**config.mk**
```make
export PLATFORM = ihp-sg13g2
export DESIGN_NAME = xillybus_seekable_mem_flat
export DESIGN_NICKNAME = d
export VERILOG_FILES = /design/src/rtl/xillybus_seekable_mem_pkg.sv /design/src/rtl/xillybus_seekable_mem_if.sv /design/src/rtl/xillybus_seekable_mem_dpram.sv /design/src/rtl/xillybus_seekable_mem.sv /design/src/flat_wrapper.sv
export SDC_FILE = /design/constraint.sdc
export NUM_CORES = 1
export LEC_CHECK = 0
export BUFFER_PORTS_ARGS = -buffer_cell sg13g2_buf_2
export CAP_MARGIN = 20
export CORE_UTILIZATION = 45
export CTS_BUF_LIST = sg13g2_buf_4
export DETAILED_ROUTE_END_ITERATION = 8
export GPL_ROUTABILITY_DRIVEN = 1
export PLACE_DENSITY_LB_ADDON = 0.3
export SLEW_MARGIN = 5
export SYNTH_ARGS = -nofsm -noshare
export SYNTH_HDL_FRONTEND = slang
export SYNTH_SLANG_ARGS = --single-unit
```
**constraint.sdc**
```tcl
create_clock -name bus_clk -period 2.05 [get_ports bus_clk]
set_clock_uncertainty 0.2 [all_clocks]
set_input_delay 0.205 -clock bus_clk [delete_from_list [all_inputs] [get_ports bus_clk]]
set_output_delay 0.205 -clock bus_clk [all_outputs]
set_load 0.02 [all_outputs]
```
**src/rtl/xillybus_seekable_mem_pkg.sv**
```systemverilog
// Shared constants and elaboration helpers for the Xillybus seekable memory endpoint.
package xillybus_pkg;

  localparam int END_WRAP = 0;
  localparam int END_STOP = 1;

  function automatic bit data_w_legal(input int w);
    return (w == 8) || (w == 16) || (w == 32);
  endfunction

endpackage

```
**src/rtl/xillybus_seekable_mem_if.sv**
```systemverilog
// Host stream pair, seek port and app-side port of the seekable memory.
// Handshake: a strobe (user_r_rden/user_w_wren) is accepted on a rising bus_clk edge
// only while its empty/full flag is low; read data appears the cycle after acceptance.
interface xillybus_seekable_mem_if #(
  parameter int DATA_W = 8,
  parameter int ADDR_W = 5
) ();
  logic              user_r_rden;
  logic [DATA_W-1:0] user_r_data;
  logic              user_r_empty;
  logic              user_r_eof;
  logic              user_r_open;
  logic              user_w_wren;
  logic [DATA_W-1:0] user_w_data;
  logic              user_w_full;
  logic              user_w_open;
  logic [ADDR_W-1:0] user_addr;
  logic              user_addr_update;
  logic [ADDR_W-1:0] app_addr;
  logic              app_rden;
  logic [DATA_W-1:0] app_rdata;
  logic              app_wren;
  logic [DATA_W-1:0] app_wdata;
  logic              host_wr_evt;
  logic [ADDR_W-1:0] host_wr_addr;

  modport slave (
    input  user_r_rden, user_r_open, user_w_wren, user_w_data, user_w_open,
           user_addr, user_addr_update, app_addr, app_rden, app_wren, app_wdata,
    output user_r_data, user_r_empty, user_r_eof, user_w_full, app_rdata,
           host_wr_evt, host_wr_addr
  );

  modport master (
    output user_r_rden, user_r_open, user_w_wren, user_w_data, user_w_open,
           user_addr, user_addr_update, app_addr, app_rden, app_wren, app_wdata,
    input  user_r_data, user_r_empty, user_r_eof, user_w_full, app_rdata,
           host_wr_evt, host_wr_addr
  );
endinterface

```
**src/rtl/xillybus_seekable_mem_dpram.sv**
```systemverilog
// True dual-port read-first RAM; port A (host) wins a same-address write collision.
module xillybus_dpram #(
  parameter int DATA_W = 8,
  parameter int ADDR_W = 5
) (
  input  logic              clk,
  input  logic              rst,
  input  logic [ADDR_W-1:0] a_addr,
  input  logic              a_re,
  input  logic              a_we,
  input  logic [DATA_W-1:0] a_wdata,
  output logic [DATA_W-1:0] a_rdata,
  input  logic [ADDR_W-1:0] b_addr,
  input  logic              b_re,
  input  logic              b_we,
  input  logic [DATA_W-1:0] b_wdata,
  output logic [DATA_W-1:0] b_rdata
);
  logic [DATA_W-1:0] mem [2**ADDR_W];
  logic [DATA_W-1:0] a_rdata_q, a_rdata_d;
  logic [DATA_W-1:0] b_rdata_q, b_rdata_d;
  logic              b_we_eff;

  always_comb begin
    a_rdata_d = a_re ? mem[a_addr] : a_rdata_q;
    b_rdata_d = b_re ? mem[b_addr] : b_rdata_q;
    b_we_eff  = b_we && !(a_we && (a_addr == b_addr));
  end

  // Array is deliberately left out of reset so it maps onto block RAM.
  always_ff @(posedge clk) begin
    if (a_we)     mem[a_addr] <= a_wdata;
    if (b_we_eff) mem[b_addr] <= b_wdata;
  end

  always_ff @(posedge clk or posedge rst) begin
    if (rst) begin
      a_rdata_q <= '0;
      b_rdata_q <= '0;
    end else begin
      a_rdata_q <= a_rdata_d;
      b_rdata_q <= b_rdata_d;
    end
  end

  assign a_rdata = a_rdata_q;
  assign b_rdata = b_rdata_q;
endmodule

```
**src/rtl/xillybus_seekable_mem.sv**
```systemverilog
// Seekable memory endpoint: one auto-incrementing host pointer, wrap or stop-at-end, plus an app port.
module xillybus_seekable_mem
  import xillybus_pkg::*;
#(
  parameter int DATA_W   = 8,
  parameter int ADDR_W   = 5,
  parameter int END_MODE = END_WRAP
) (
  input  logic                      bus_clk,
  input  logic                      bus_rst,
  xillybus_seekable_mem_if.slave    bus
);
  generate
    if (!data_w_legal(DATA_W)) begin : g_bad_data_w
      $error("xillybus_seekable_mem: DATA_W must be 8, 16 or 32");
    end
  endgenerate

  logic [ADDR_W:0]   ptr_q, ptr_d;
  logic              at_end_q, at_end_d;
  logic              evt_q, evt_d;
  logic [ADDR_W-1:0] waddr_q, waddr_d;
  logic              rd_go, wr_go;
  logic [ADDR_W-1:0] ptr_addr;
  logic              unused_open;

  assign ptr_addr    = ptr_q[ADDR_W-1:0];
  assign unused_open = bus.user_r_open ^ bus.user_w_open;

  // Transfers always use the pre-seek pointer; a seek only decides where ptr goes next.
  always_comb begin
    rd_go = bus.user_r_rden && !at_end_q;
    wr_go = bus.user_w_wren && !at_end_q;
    ptr_d = ptr_q;
    if (bus.user_addr_update) begin
      ptr_d = {1'b0, bus.user_addr};
    end else if (rd_go || wr_go) begin
      if (END_MODE == END_STOP) ptr_d = ptr_q + (ADDR_W+1)'(1);
      else                      ptr_d = {1'b0, ptr_addr + ADDR_W'(1)};
    end
    at_end_d = (END_MODE == END_STOP) && ptr_d[ADDR_W];
    evt_d    = wr_go;
    waddr_d  = wr_go ? ptr_addr : waddr_q;
  end

  always_ff @(posedge bus_clk or posedge bus_rst) begin
    if (bus_rst) begin
      ptr_q    <= '0;
      at_end_q <= 1'b0;
      evt_q    <= 1'b0;
      waddr_q  <= '0;
    end else begin
      ptr_q    <= ptr_d;
      at_end_q <= at_end_d;
      evt_q    <= evt_d;
      waddr_q  <= waddr_d;
    end
  end

  xillybus_dpram #(.DATA_W(DATA_W), .ADDR_W(ADDR_W)) u_ram (
    .clk     (bus_clk),
    .rst     (bus_rst),
    .a_addr  (ptr_addr),
    .a_re    (rd_go),
    .a_we    (wr_go),
    .a_wdata (bus.user_w_data),
    .a_rdata (bus.user_r_data),
    .b_addr  (bus.app_addr),
    .b_re    (bus.app_rden),
    .b_we    (bus.app_wren),
    .b_wdata (bus.app_wdata),
    .b_rdata (bus.app_rdata)
  );

  assign bus.user_r_empty = at_end_q;
  assign bus.user_r_eof   = at_end_q;
  assign bus.user_w_full  = at_end_q;
  assign bus.host_wr_evt  = evt_q;
  assign bus.host_wr_addr = waddr_q;
endmodule

```
**src/flat_wrapper.sv**
```systemverilog
// flat-port wrapper written by rule: the top's interface ports become plain ports
module xillybus_seekable_mem_flat import xillybus_pkg::*;
#(
  parameter int DATA_W   = 8,
  parameter int ADDR_W   = 5,
  parameter int END_MODE = END_WRAP
)
  (bus_clk, bus_rst, bus_user_r_rden, bus_user_r_open, bus_user_w_wren, bus_user_w_data, bus_user_w_open, bus_user_addr, bus_user_addr_update, bus_app_addr, bus_app_rden, bus_app_wren, bus_app_wdata, bus_user_r_data, bus_user_r_empty, bus_user_r_eof, bus_user_w_full, bus_app_rdata, bus_host_wr_evt, bus_host_wr_addr);
  xillybus_seekable_mem_if #(.DATA_W(DATA_W), .ADDR_W(ADDR_W)) bus_i ();
  input  logic bus_clk;
  input  logic bus_rst;
  input wire logic [$bits(bus_i.user_r_rden)-1:0] bus_user_r_rden;
  input wire logic [$bits(bus_i.user_r_open)-1:0] bus_user_r_open;
  input wire logic [$bits(bus_i.user_w_wren)-1:0] bus_user_w_wren;
  input wire logic [$bits(bus_i.user_w_data)-1:0] bus_user_w_data;
  input wire logic [$bits(bus_i.user_w_open)-1:0] bus_user_w_open;
  input wire logic [$bits(bus_i.user_addr)-1:0] bus_user_addr;
  input wire logic [$bits(bus_i.user_addr_update)-1:0] bus_user_addr_update;
  input wire logic [$bits(bus_i.app_addr)-1:0] bus_app_addr;
  input wire logic [$bits(bus_i.app_rden)-1:0] bus_app_rden;
  input wire logic [$bits(bus_i.app_wren)-1:0] bus_app_wren;
  input wire logic [$bits(bus_i.app_wdata)-1:0] bus_app_wdata;
  output wire logic [$bits(bus_i.user_r_data)-1:0] bus_user_r_data;
  output wire logic [$bits(bus_i.user_r_empty)-1:0] bus_user_r_empty;
  output wire logic [$bits(bus_i.user_r_eof)-1:0] bus_user_r_eof;
  output wire logic [$bits(bus_i.user_w_full)-1:0] bus_user_w_full;
  output wire logic [$bits(bus_i.app_rdata)-1:0] bus_app_rdata;
  output wire logic [$bits(bus_i.host_wr_evt)-1:0] bus_host_wr_evt;
  output wire logic [$bits(bus_i.host_wr_addr)-1:0] bus_host_wr_addr;
  assign bus_i.user_r_rden = bus_user_r_rden;
  assign bus_i.user_r_open = bus_user_r_open;
  assign bus_i.user_w_wren = bus_user_w_wren;
  assign bus_i.user_w_data = bus_user_w_data;
  assign bus_i.user_w_open = bus_user_w_open;
  assign bus_i.user_addr = bus_user_addr;
  assign bus_i.user_addr_update = bus_user_addr_update;
  assign bus_i.app_addr = bus_app_addr;
  assign bus_i.app_rden = bus_app_rden;
  assign bus_i.app_wren = bus_app_wren;
  assign bus_i.app_wdata = bus_app_wdata;
  assign bus_user_r_data = bus_i.user_r_data;
  assign bus_user_r_empty = bus_i.user_r_empty;
  assign bus_user_r_eof = bus_i.user_r_eof;
  assign bus_user_w_full = bus_i.user_w_full;
  assign bus_app_rdata = bus_i.app_rdata;
  assign bus_host_wr_evt = bus_i.host_wr_evt;
  assign bus_host_wr_addr = bus_i.host_wr_addr;
  xillybus_seekable_mem #(.DATA_W(DATA_W), .ADDR_W(ADDR_W), .END_MODE(END_MODE)) u_core (.bus_clk(bus_clk), .bus_rst(bus_rst), .bus(bus_i));
endmodule
```
==> results.toml, run 1 <==
[finish]
final_nets = 2351
drive_gt1_share_pct = 10.4
final_util_pct = 50.7
antenna_cells = 0
syn2layout_area_growth_pct = 10.9
fin_cells = 2355

[setup_path]
path_depth = 7
worstReg2RegStart = "u_core.ptr_q[2]"
endpoint_kind = "flip-flop"
endpoint = "u_core.ptr_q[4]"
regToRegSetupSlack_ns = 0.10
crit_required_ns = 2.18
crit_path_top_delay_cell = "dlygate4sd3_1"
arrival_ns = 2.08
critPathBufInv = 3
crit_chain = "buf_1 -> inv_1 -> nor2_2 -> nand2_1 -> xor2_1 -> o21ai_1 -> dlygate4sd3_1"
startpoint = "u_core.ptr_q[2]"
crit_type = "reg -> reg"
crit_path_start_kind = "flip-flop"
critPathTopFamily = "buffers and inverters"
slowest_delay_ns = 0.39
reg2reg_to = "u_core.ptr_q[4]"
cp_max_fo = 8
reg2regPathDepth = 7

[sta]
setup_violations = 0
fanout_violations = 0
min_period_over_period_pct = 95.1
finalSetupTns_ns = 0
slew-limit-headroom_pct = 83.1
drv_slew = 0
hold_slack_ns = 0.0872
hold_viol_final = 0
period_minus_slack_ns = 1.95
max_freq_ghz = 0.513
rsz0062_at_grt = "no"
tightest_slew_ns = 0.424

[floorplan]
coreArea_um2 = 74900
nWellTaps = 0
dieHeight_um = 311
start_util_pct = 45.7
ios = 60
die_x_um = 311
dieArea_um2 = 96500
num_rows = 72

[routing]
vias = 16100
drt_wl_total_mm = 90.6
first_iter_violations = 1410
wl_per_cell_um = 38.5
vias_per_cell = 6.83
dr.pass1.iters = 5
drtAntennaViolNets = 0
drc_errors = 0

[logic_synthesis]
synth_cells = 1857
avgSynthCellArea_um2 = 18.4
synth_warnings = 1
yosys_most_used_dff = "dfrbpq_1"
ys_types = 41
synth_seq_cells = 283
synth_area_um2 = 34200
synth.yosys.seq_area_share_pct = 40.5

[run]
cap_viol_max_count = 0

[worst_hold_path]
hold_class = "in -> reg"
hold-path-cell-count = 4

[placed_design]
dp_cells = 2219
gp_congestion = 0.552
hpwlAfterDp_mm = 71.8
port_buffers = 54

[clocking]
clkSlewWorstSetupHoldPaths_ns = 0.05
postCtsSetupBuffers = 0
cts_num_sinks = 283
cts_buffer_depth = 3
cts_tree = "done"
cts_root_buf = "buf_4"
cts_made_buffers = 61
clk_latency_ns = 0.45
ctsHtreeMaxLevel = 3

[global_routing]
grt_pass1_wl_mm = 130
grt.total_usage_pct = 11.9
grt_overflow_total = 0
grt_pass1_vias = 15800
antenna_found_initial = 0
grt_max_degree = 9

[power_and_ir_drop]
p_leak_uw = 2.51
max-vdd-ir-drop_uv = 9650
powerDensity_nw_per_um2 = 522

[outcome]
status = "finished, final reports clean"
## routing by layer
layer	GRT usage, %	routed length (µm)	up-vias
Metal4	0.460	5840	32
Metal5	0	228	-
Metal3	19.5	41200	737
Metal2	28.8	43300	7653
Metal1	-	-	7656
## tightest hold or removal path: stages
cell and delay [ns]:
buf_2 0.13, nor2_2 0.13, a221oi_1 0.13, a22oi_1 0.07
## worst min path at each step
stage,startpoint,endpoint,slack (ns)
after global routing,bus_app_addr[4],u_core.u_ram.mem[20][4],0.06
after floorplan,bus_user_w_wren,u_core.bus.host_wr_evt,0.04
after CTS,bus_app_addr[2],u_core.u_ram.b_rdata[3],0.05
final,bus_app_addr[2],u_core.u_ram.b_rdata[3],0.09
after global placement,u_core.bus.host_wr_addr[0],u_core.bus.host_wr_addr[0],0.1
after detailed placement,u_core.bus.host_wr_addr[0],u_core.bus.host_wr_addr[0],0.1
## timing repair
| action | in CTS | in global routing |
|---|---|---|
| endpoints found under the hold margin | 98 | 0 |
| setup endpoints to repair | 0 | 7 |
| hold buffers | 34 | 0 |
| resized for setup | 0 | 3 |
## metrics by stage
step / worst slack [ns] / total power, µW / cell area, µm²
finish: 0.101 / 19800 / 37900
global route: 0.0253 / 20600 / 37900
CTS: 0.101 / 19700 / 37900
detailed placement: 0.127 / 16900 / 36200
global placement: 0.154 / 16700 / 36200
floorplan: 0.584 / 15100 / 36100
## where the power goes
group	switching (µW)	internal (µW)
Clock	1520	1240
Sequential	1290	10500
Combinational	2420	2850
Total	5230	14500
## placed cells by master (no fill, tap or decap), types with 63 or more instances in the layout
master and n:
buf_1 226, dfrbpq_1 282, a22oi_1 152, nand2_1 63, o21ai_1 186, buf_2 103, tiehi 256, inv_1 167
buf_4 78, mux2_1 257, a21oi_1 73, mux4_1 103
## synthesized netlist by cell type, drive strengths merged, types with 2 or more instances
master / n / area (µm²)
nor2: 57 / 425
inv: 147 / 806
xnor2: 8 / 116
o21ai: 186 / 1690
mux4: 103 / 3920
a22oi: 152 / 1650
nand4: 16 / 174
dfrbpq: 283 / 13900
nand3b: 16 / 203
or3: 3 / 38.1
a21oi: 85 / 836
mux2: 257 / 4660
a21o: 10 / 129
nand3: 41 / 372
and3: 7 / 88.9
nand2: 65 / 479
and4: 5 / 72.6
and2: 9 / 81.6
buf: 254 / 3060
a221oi: 12 / 174
nor2b: 43 / 394
or2: 37 / 336
nor3: 18 / 185
nand2b: 34 / 341
nor4: 4 / 43.5
or4: 2 / 29.0
## state kept, by name (all words and copies together), names as in the netlist
register	cells
u_core.u_ram.a_rdata	8
u_core.bus.host_wr_addr	5
u_core.u_ram.b_rdata	8
u_core.u_ram.mem	256
u_core.ptr_q	5
u_core.bus.host_wr_evt	1
## cells by family (layout without fill, tap and decap cells)
family	Yosys count	after routing	share of synthesized area (%)
AOI/OAI and AO/OA	445	445	13.1
buffers and inverters	401	642	11.3
other	2	259	0.0424
and+or+nand+nor	357	357	9.54
muxes	360	360	25.1
DFF	283	283	40.5
xor gates and xnor gates	9	9	0.382
## final cells by class
type                    instances  area [µm²]
flip-flops and latches        283       13900
inverters                     147         806
repair buffers                393        3720
multi-input cells            1171       16500
fillers                      4246       36900
clock inverters                37         238
tie cells                     259        1880
clock buffers                  65         943
(Power assumes the default switching activity.)
==> run 2: changes to the inputs <==
--- a/config.mk
+++ b/config.mk
@@ -5,6 +5,7 @@
 export SDC_FILE = /design/constraint.sdc
 export NUM_CORES = 1
 export LEC_CHECK = 0
+export ABC_AREA = 1
 export BUFFER_PORTS_ARGS = -buffer_cell sg13g2_buf_2
 export CAP_MARGIN = 20
 export CORE_UTILIZATION = 45
==> run 2 against run 1 <==
  * Critical path depth increased by 5
  * Power decreased by 8.8%
  * Cell count increased by 57%
  * Highest routed layer unchanged
  * Largest power group unchanged
  * Critical endpoint is now u_core.u_ram.a_rdata[0]
  * Wire length increased by 25%
  * Synthesized cell count increased by 67%
==> results.toml, run 2 <==
[finish]
multiInputGateArea_um2 = 21100
final_nets = 3708
drive_gt1_share_pct = 21.0
mostFrequentLayoutCells = "597 x nor2_1, 588 x nand2_1, 299 x buf_1, 283 x nand3_1, 280 x dfrbpq_1"
top_register = "u_core.u_ram.mem"
layout_commonest_cell = "nor2_1"
seq_area_um2 = 13900
antenna_cells = 0
postLayoutCellArea_um2 = 44300
syn2layout_area_growth_pct = 6.83
largest_reg_flops = 256
fillers = 5682

[logic_synthesis]
synth_area_um2 = 41400
synth_top_cell_area_share_pct = 33.4
synth_warnings = 1
yosys_most_used_dff = "dfrbpq_1"
synthTopCellsByCount = "597 x nor2_1, 588 x nand2_1, 283 x dfrbpq_1, 283 x nand3_1, 158 x nand2_2"
avgSynthCellArea_um2 = 13.4
synth_cells = 3100
ys_top_cells_by_area = "dfrbpq_1 33%, nor2_1 10%, nand2_1 10%"
synth.largest_area_cell = "dfrbpq_1"
ys_types = 29
synth_seq_cells = 283
post-synth-top-count-cell = "nor2_1"
synth.yosys.seq_area_share_pct = 33.4

[power_and_ir_drop]
p_leak_uw = 3.05
max-vdd-ir-drop_uv = 19600
clkPwrFrac_pct = 15.5
p_int_uw = 12900
switching_share_pct = 28.5
powerDensity_nw_per_um2 = 407
p_comb_share_pct = 22.6
p_sw_uw = 5140
pwr-share-seq_pct = 61.9

[outcome]
status = "finished, final reports clean"

[sta]
slew-limit-headroom_pct = 78.2
hold_viol_final = 0
setup_violations = 0
fanout_violations = 0
min_period_over_period_pct = 93.8
rsz0062_at_grt = "no"
drv_slew = 0
finalSetupTns_ns = 0
period_minus_slack_ns = 1.92
max_freq_ghz = 0.520
tightest_slew_ns = 0.547

[clocking]
cts_tree = "done"
ctsHtreeMaxLevel = 3
cts_num_sinks = 283
cts_root_buf = "buf_4"
cts_buffer_depth = 3
cts_made_buffers = 64
clk_latency_ns = 0.49
clkSlewWorstSetupHoldPaths_ns = 0.04

[routing]
wl_metal4_mm = 8.87
drc_errors = 0
drt_wl_total_mm = 113
wl_per_cell_um = 30.5
vias_per_cell = 6.08
drtAntennaViolNets = 0
dr.pass1.iters = 5
wl_metal2_mm = 51.0
first_iter_violations = 1745
vias = 22500
wl_metal3_mm = 52.9

[global_routing]
grt_pass1_wl_mm = 165
grt_pass1_vias = 21600
grt.total_usage_pct = 12.6
antenna_found_initial = 1
grt_overflow_total = 0
grt_max_degree = 9

[setup_path]
regToRegSetupSlack_ns = 0.13
endpoint = "u_core.u_ram.a_rdata[0]"
cp_max_fo = 7
arrival_ns = 2.08
endpoint_kind = "flip-flop"
worstReg2RegStart = "u_core.ptr_q[0]"
crit_type = "reg -> reg"
crit_path_start_kind = "flip-flop"
reg2regPathDepth = 12
startpoint = "u_core.ptr_q[0]"
reg2reg_to = "u_core.u_ram.a_rdata[0]"
crit_required_ns = 2.21

[floorplan]
dieHeight_um = 339
start_util_pct = 45.8
ios = 60
die_x_um = 339
coreArea_um2 = 90400
num_rows = 79
nWellTaps = 0
dieArea_um2 = 115000

[worst_hold_path]
hold_class = "in -> reg"
hp-start = "bus_app_addr[1]"
hold-path-cell-count = 6

[run]
cap_viol_max_count = 0

[placed_design]
hpwlAfterDp_mm = 88.8
gp_congestion = 0.562
port_buffers = 54
placed_area_um2 = 42500
-- run 2: cell families after synthesis --
| kind of cell | synth area share [%] |
|---|---|
| AND/OR/NAND/NOR | 45.1 |
| buffers and inverters | 15.7 |
| AO/OA/AOI/OAI | 5.56 |
| flip-flops | 33.4 |
| XOR/XNOR | 0.140 |
| other | 0.0350 |
-- run 2: worst max-delay path, stage by stage (launching register included) --
cell and delay (ns):
dfrbpq_2 0.26, nand2_2 0.10, inv_2 0.13, buf_1 0.21, buf_1 0.14, nand2_1 0.04, nand2_1 0.05, nor2_1 0.12
nor2_1 0.06, nor2_1 0.06, nand3_1 0.22, nor2b_1 0.17, nor2_1 0.06
-- run 2: what timing repair did --
action                                 in CTS  in global routing
hold buffers                               32                  2
setup buffers                               0                  2
endpoints found under the hold margin      71                  3
setup endpoints to repair                   0                111
resized for setup                           0                  4
-- run 2: final cells by class --
cell class	count	area share (%)
clock inverters	34	0.471
clock buffers	65	2.13
flip-flops and latches	283	31.3
tie cells	259	4.24
repair buffers	527	11.3
inverters	178	2.97
multi-input cells	2360	47.6
-- run 2: metal layers --
layer	global-route usage [%]	part of all wire (%)	vias to the layer above
Metal2	29.5	45	10300
Metal5	0.0591	0.30	-
Metal1	-	-	11100
Metal4	0.399	7.8	26
Metal3	21.3	47	1090
-- run 2: per-stage QoR --
step	utilization (%)	std cells	power, µW	setup WS [ns]	hold slack (ns)
2_1_floorplan	-	3357	13800	0.638	0.0372
3_3_place_gp	47.0	3570	15100	0.108	0.0871
3_5_place_dp	47.0	3571	15200	0.0979	0.0879
4_1_cts	48.9	3702	17900	0.0655	0.00666
5_1_grt	49.0	3706	18800	0.0195	0.0267
6_report	49.0	3706	18000	0.126	0.0500
-- run 2: worst min-delay path by stage --
stage | endpoint | slack (ns)
floorplan | u_core.bus.host_wr_evt | 0.04
global placement | u_core.bus.host_wr_addr[2] | 0.09
detailed placement | u_core.bus.host_wr_addr[4] | 0.09
CTS | u_core.u_ram.mem[20][7] | 0.007
global route | u_core.ptr_q[4] | 0.03
finish | u_core.u_ram.mem[18][1] | 0.05
-- run 2: power by group through the flow --
stage	Combinational, µW	Sequential [µW]	Clock, µW
after CTS	4000	11100	2770
after detailed placement	3940	11200	0
after floorplan	2970	10800	0
final	4080	11200	2800
after global routing	4490	11300	3020
after global placement	3890	11200	0
==> run 3: changes to the inputs <==
--- a/config.mk
+++ b/config.mk
@@ -13,6 +13,7 @@
 export DETAILED_ROUTE_END_ITERATION = 8
 export GPL_ROUTABILITY_DRIVEN = 1
 export PLACE_DENSITY_LB_ADDON = 0.3
+export SETUP_SLACK_MARGIN = 0.5
 export SLEW_MARGIN = 5
 export SYNTH_ARGS = -nofsm -noshare
 export SYNTH_HDL_FRONTEND = slang
==> run 3 against run 2 <==
  * Power rose by 3.4%
  * Combinational power grew 14%
  * Register-to-register slack better by 0.20 ns
  * Die area unchanged
  * Critical path depth up 1
  * Critical endpoint is now u_core.u_ram.mem[13][2]
  * Largest power group unchanged
==> results.toml, run 3 (synthesis results as in run 2) <==
[sta]
period_minus_slack_ns = 1.72
slew-limit-headroom_pct = 79.6
fanout_violations = 0
min_period_over_period_pct = 84.1
finalSetupTns_ns = 0
hold_viol_final = 0
hold_slack_ns = 0.0307
setup_violations = 0
tightest_slew_ns = 0.511
max_freq_ghz = 0.580
drv_slew = 0
rsz0062_at_grt = "yes"

[clocking]
cts_made_buffers = 64
clk_latency_ns = 0.49
cts_root_buf = "buf_4"
cts_buffer_depth = 3
cts_num_sinks = 283
ctsHtreeMaxLevel = 3
clkSlewWorstSetupHoldPaths_ns = 0.04
cts_tree = "done"

[floorplan]
dieArea_um2 = 115000
ios = 60
start_util_pct = 45.8
die_x_um = 339
coreArea_um2 = 90400
nWellTaps = 0
dieHeight_um = 339
num_rows = 79

[global_routing]
grt.total_usage_pct = 13.1
grt_pass1_wl_mm = 171
grt_max_degree = 9
antenna_found_initial = 1
grt_overflow_total = 0
grt_pass1_vias = 22200

[routing]
dr.pass1.iters = 5
vias = 23300
drt_wl_total_mm = 118
vias_per_cell = 6.10
drc_errors = 0
wl_metal2_mm = 53.6
wl_metal3_mm = 54.3
wl_metal4_mm = 10.1
routed.top_layer = "Metal5"
wl_per_cell_um = 31.0
first_iter_violations = 1871
drtAntennaViolNets = 0

[run]
cap_viol_max_count = 0

[worst_hold_path]
hold_class = "in -> reg"

[finish]
fin_cells = 3822
final_nets = 3824
syn2layout_area_growth_pct = 19.4
top_register = "u_core.u_ram.mem"
layout_commonest_cell = "nand2_1"
final_util_pct = 54.7
antenna_cells = 0
mostFrequentLayoutCells = "550 x nand2_1, 523 x nor2_1, 283 x nand3_1, 280 x dfrbpq_1, 256 x tiehi"
drive_gt1_share_pct = 30.3
fillers = 5249
largest_reg_flops = 256

[placed_design]
gp_congestion = 0.562
port_buffers = 54
dp_cells = 3571
hpwlAfterDp_mm = 88.8

[outcome]
status = "finished, final reports clean"

[power_and_ir_drop]
p_leak_uw = 2.86
max-vdd-ir-drop_uv = 10700
powerDensity_nw_per_um2 = 377

[setup_path]
endpoint_kind = "flip-flop"
crit_path_start_kind = "flip-flop"
crit_required_ns = 2.20
arrival_ns = 1.88
crit_type = "reg -> reg"
cp_max_fo = 8
-- run 3: cell types whose count changed in the layout (fill, tap and decap cells not counted), moves of 6 or more --
cell / previous run / this run
nor2b_1: 28 / 22
nor3_2: 129 / 218
buf_16: 0 / 52
buf_8: 26 / 86
nor3_1: 99 / 10
buf_1: 299 / 249
nand2_1: 588 / 550
nand2_2: 158 / 196
nor2_1: 597 / 523
buf_4: 92 / 118
buf_2: 141 / 167
nor2b_2: 0 / 6
nor2_2: 155 / 229
-- run 3: final cells by class --
| class | count | area (µm²) | area share (%) |
|---|---|---|---|
| multi-input cells | 2360 | 22200 | 44.8 |
| flip-flops and latches | 283 | 13900 | 28.0 |
| repair buffers | 643 | 9060 | 18.3 |
| tie cells | 259 | 1880 | 3.80 |
| inverters | 178 | 1380 | 2.80 |
| clock buffers | 65 | 943 | 1.91 |
| clock inverters | 34 | 209 | 0.421 |
-- run 3: final timing paths --
kind,startpoint,endpoint,slack (ns),depth (start not counted)
max in group asynchronous,bus_rst,u_core.u_ram.b_rdata[3],0.95,4
worst min-delay path,bus_app_wdata[2],u_core.u_ram.mem[31][2],0.03,5
worst max-delay path,u_core.ptr_q[0],u_core.u_ram.mem[13][2],0.33,13
worst min register to register,u_core.u_ram.mem[1][4],u_core.u_ram.mem[1][4],0.10,2
min in group asynchronous,bus_rst,u_core.u_ram.a_rdata[5],0.33,3
worst max register to register,u_core.ptr_q[0],u_core.u_ram.mem[13][2],0.33,13
-- run 3: power by group --
group / switching (µW) / internal, µW
clock network: 1580 / 1220
registers: 1120 / 10100
logic: 2690 / 1990
-- run 3: per-layer routing --
metal   vias to the layer above  global-route usage, %
Metal1                    11400                      -
Metal3                     1289                   21.8
Metal5                        -                 0.0444
Metal2                    10600                   30.7
Metal4                       54                  0.619
-- run 3: through the flow --
stage               area [µm²]  setup slack (ns)  total power, µW
floorplan                43300             0.638            13800
global placement         42500             0.108            15100
detailed placement       42500            0.0979            15200
CTS                      48300             0.366            18300
global route             49500             0.249            19400
finish                   49500             0.326            18700
-- run 3: repair_timing --
| action | 4_1_cts | 5_1_grt |
|---|---|---|
| endpoints found under the hold margin | 74 | 3 |
| resized for setup | 453 | 146 |
| setup endpoints to repair | 267 | 268 |
| hold buffers | 33 | 3 |
| pin swaps | 79 | 88 |
| setup buffers | 94 | 22 |
-- run 3: worst max-delay path: stages, from the launching register on --
cell,delay [ns]
dfrbpq_2,0.27
buf_1,0.12
nand2_2,0.07
buf_1,0.08
buf_1,0.06
buf_1,0.06
nand3_1,0.05
nor2_1,0.05
a21oi_2,0.13
buf_8,0.15
buf_8,0.09
nand4_1,0.15
nand2_2,0.06
nand2_1,0.05
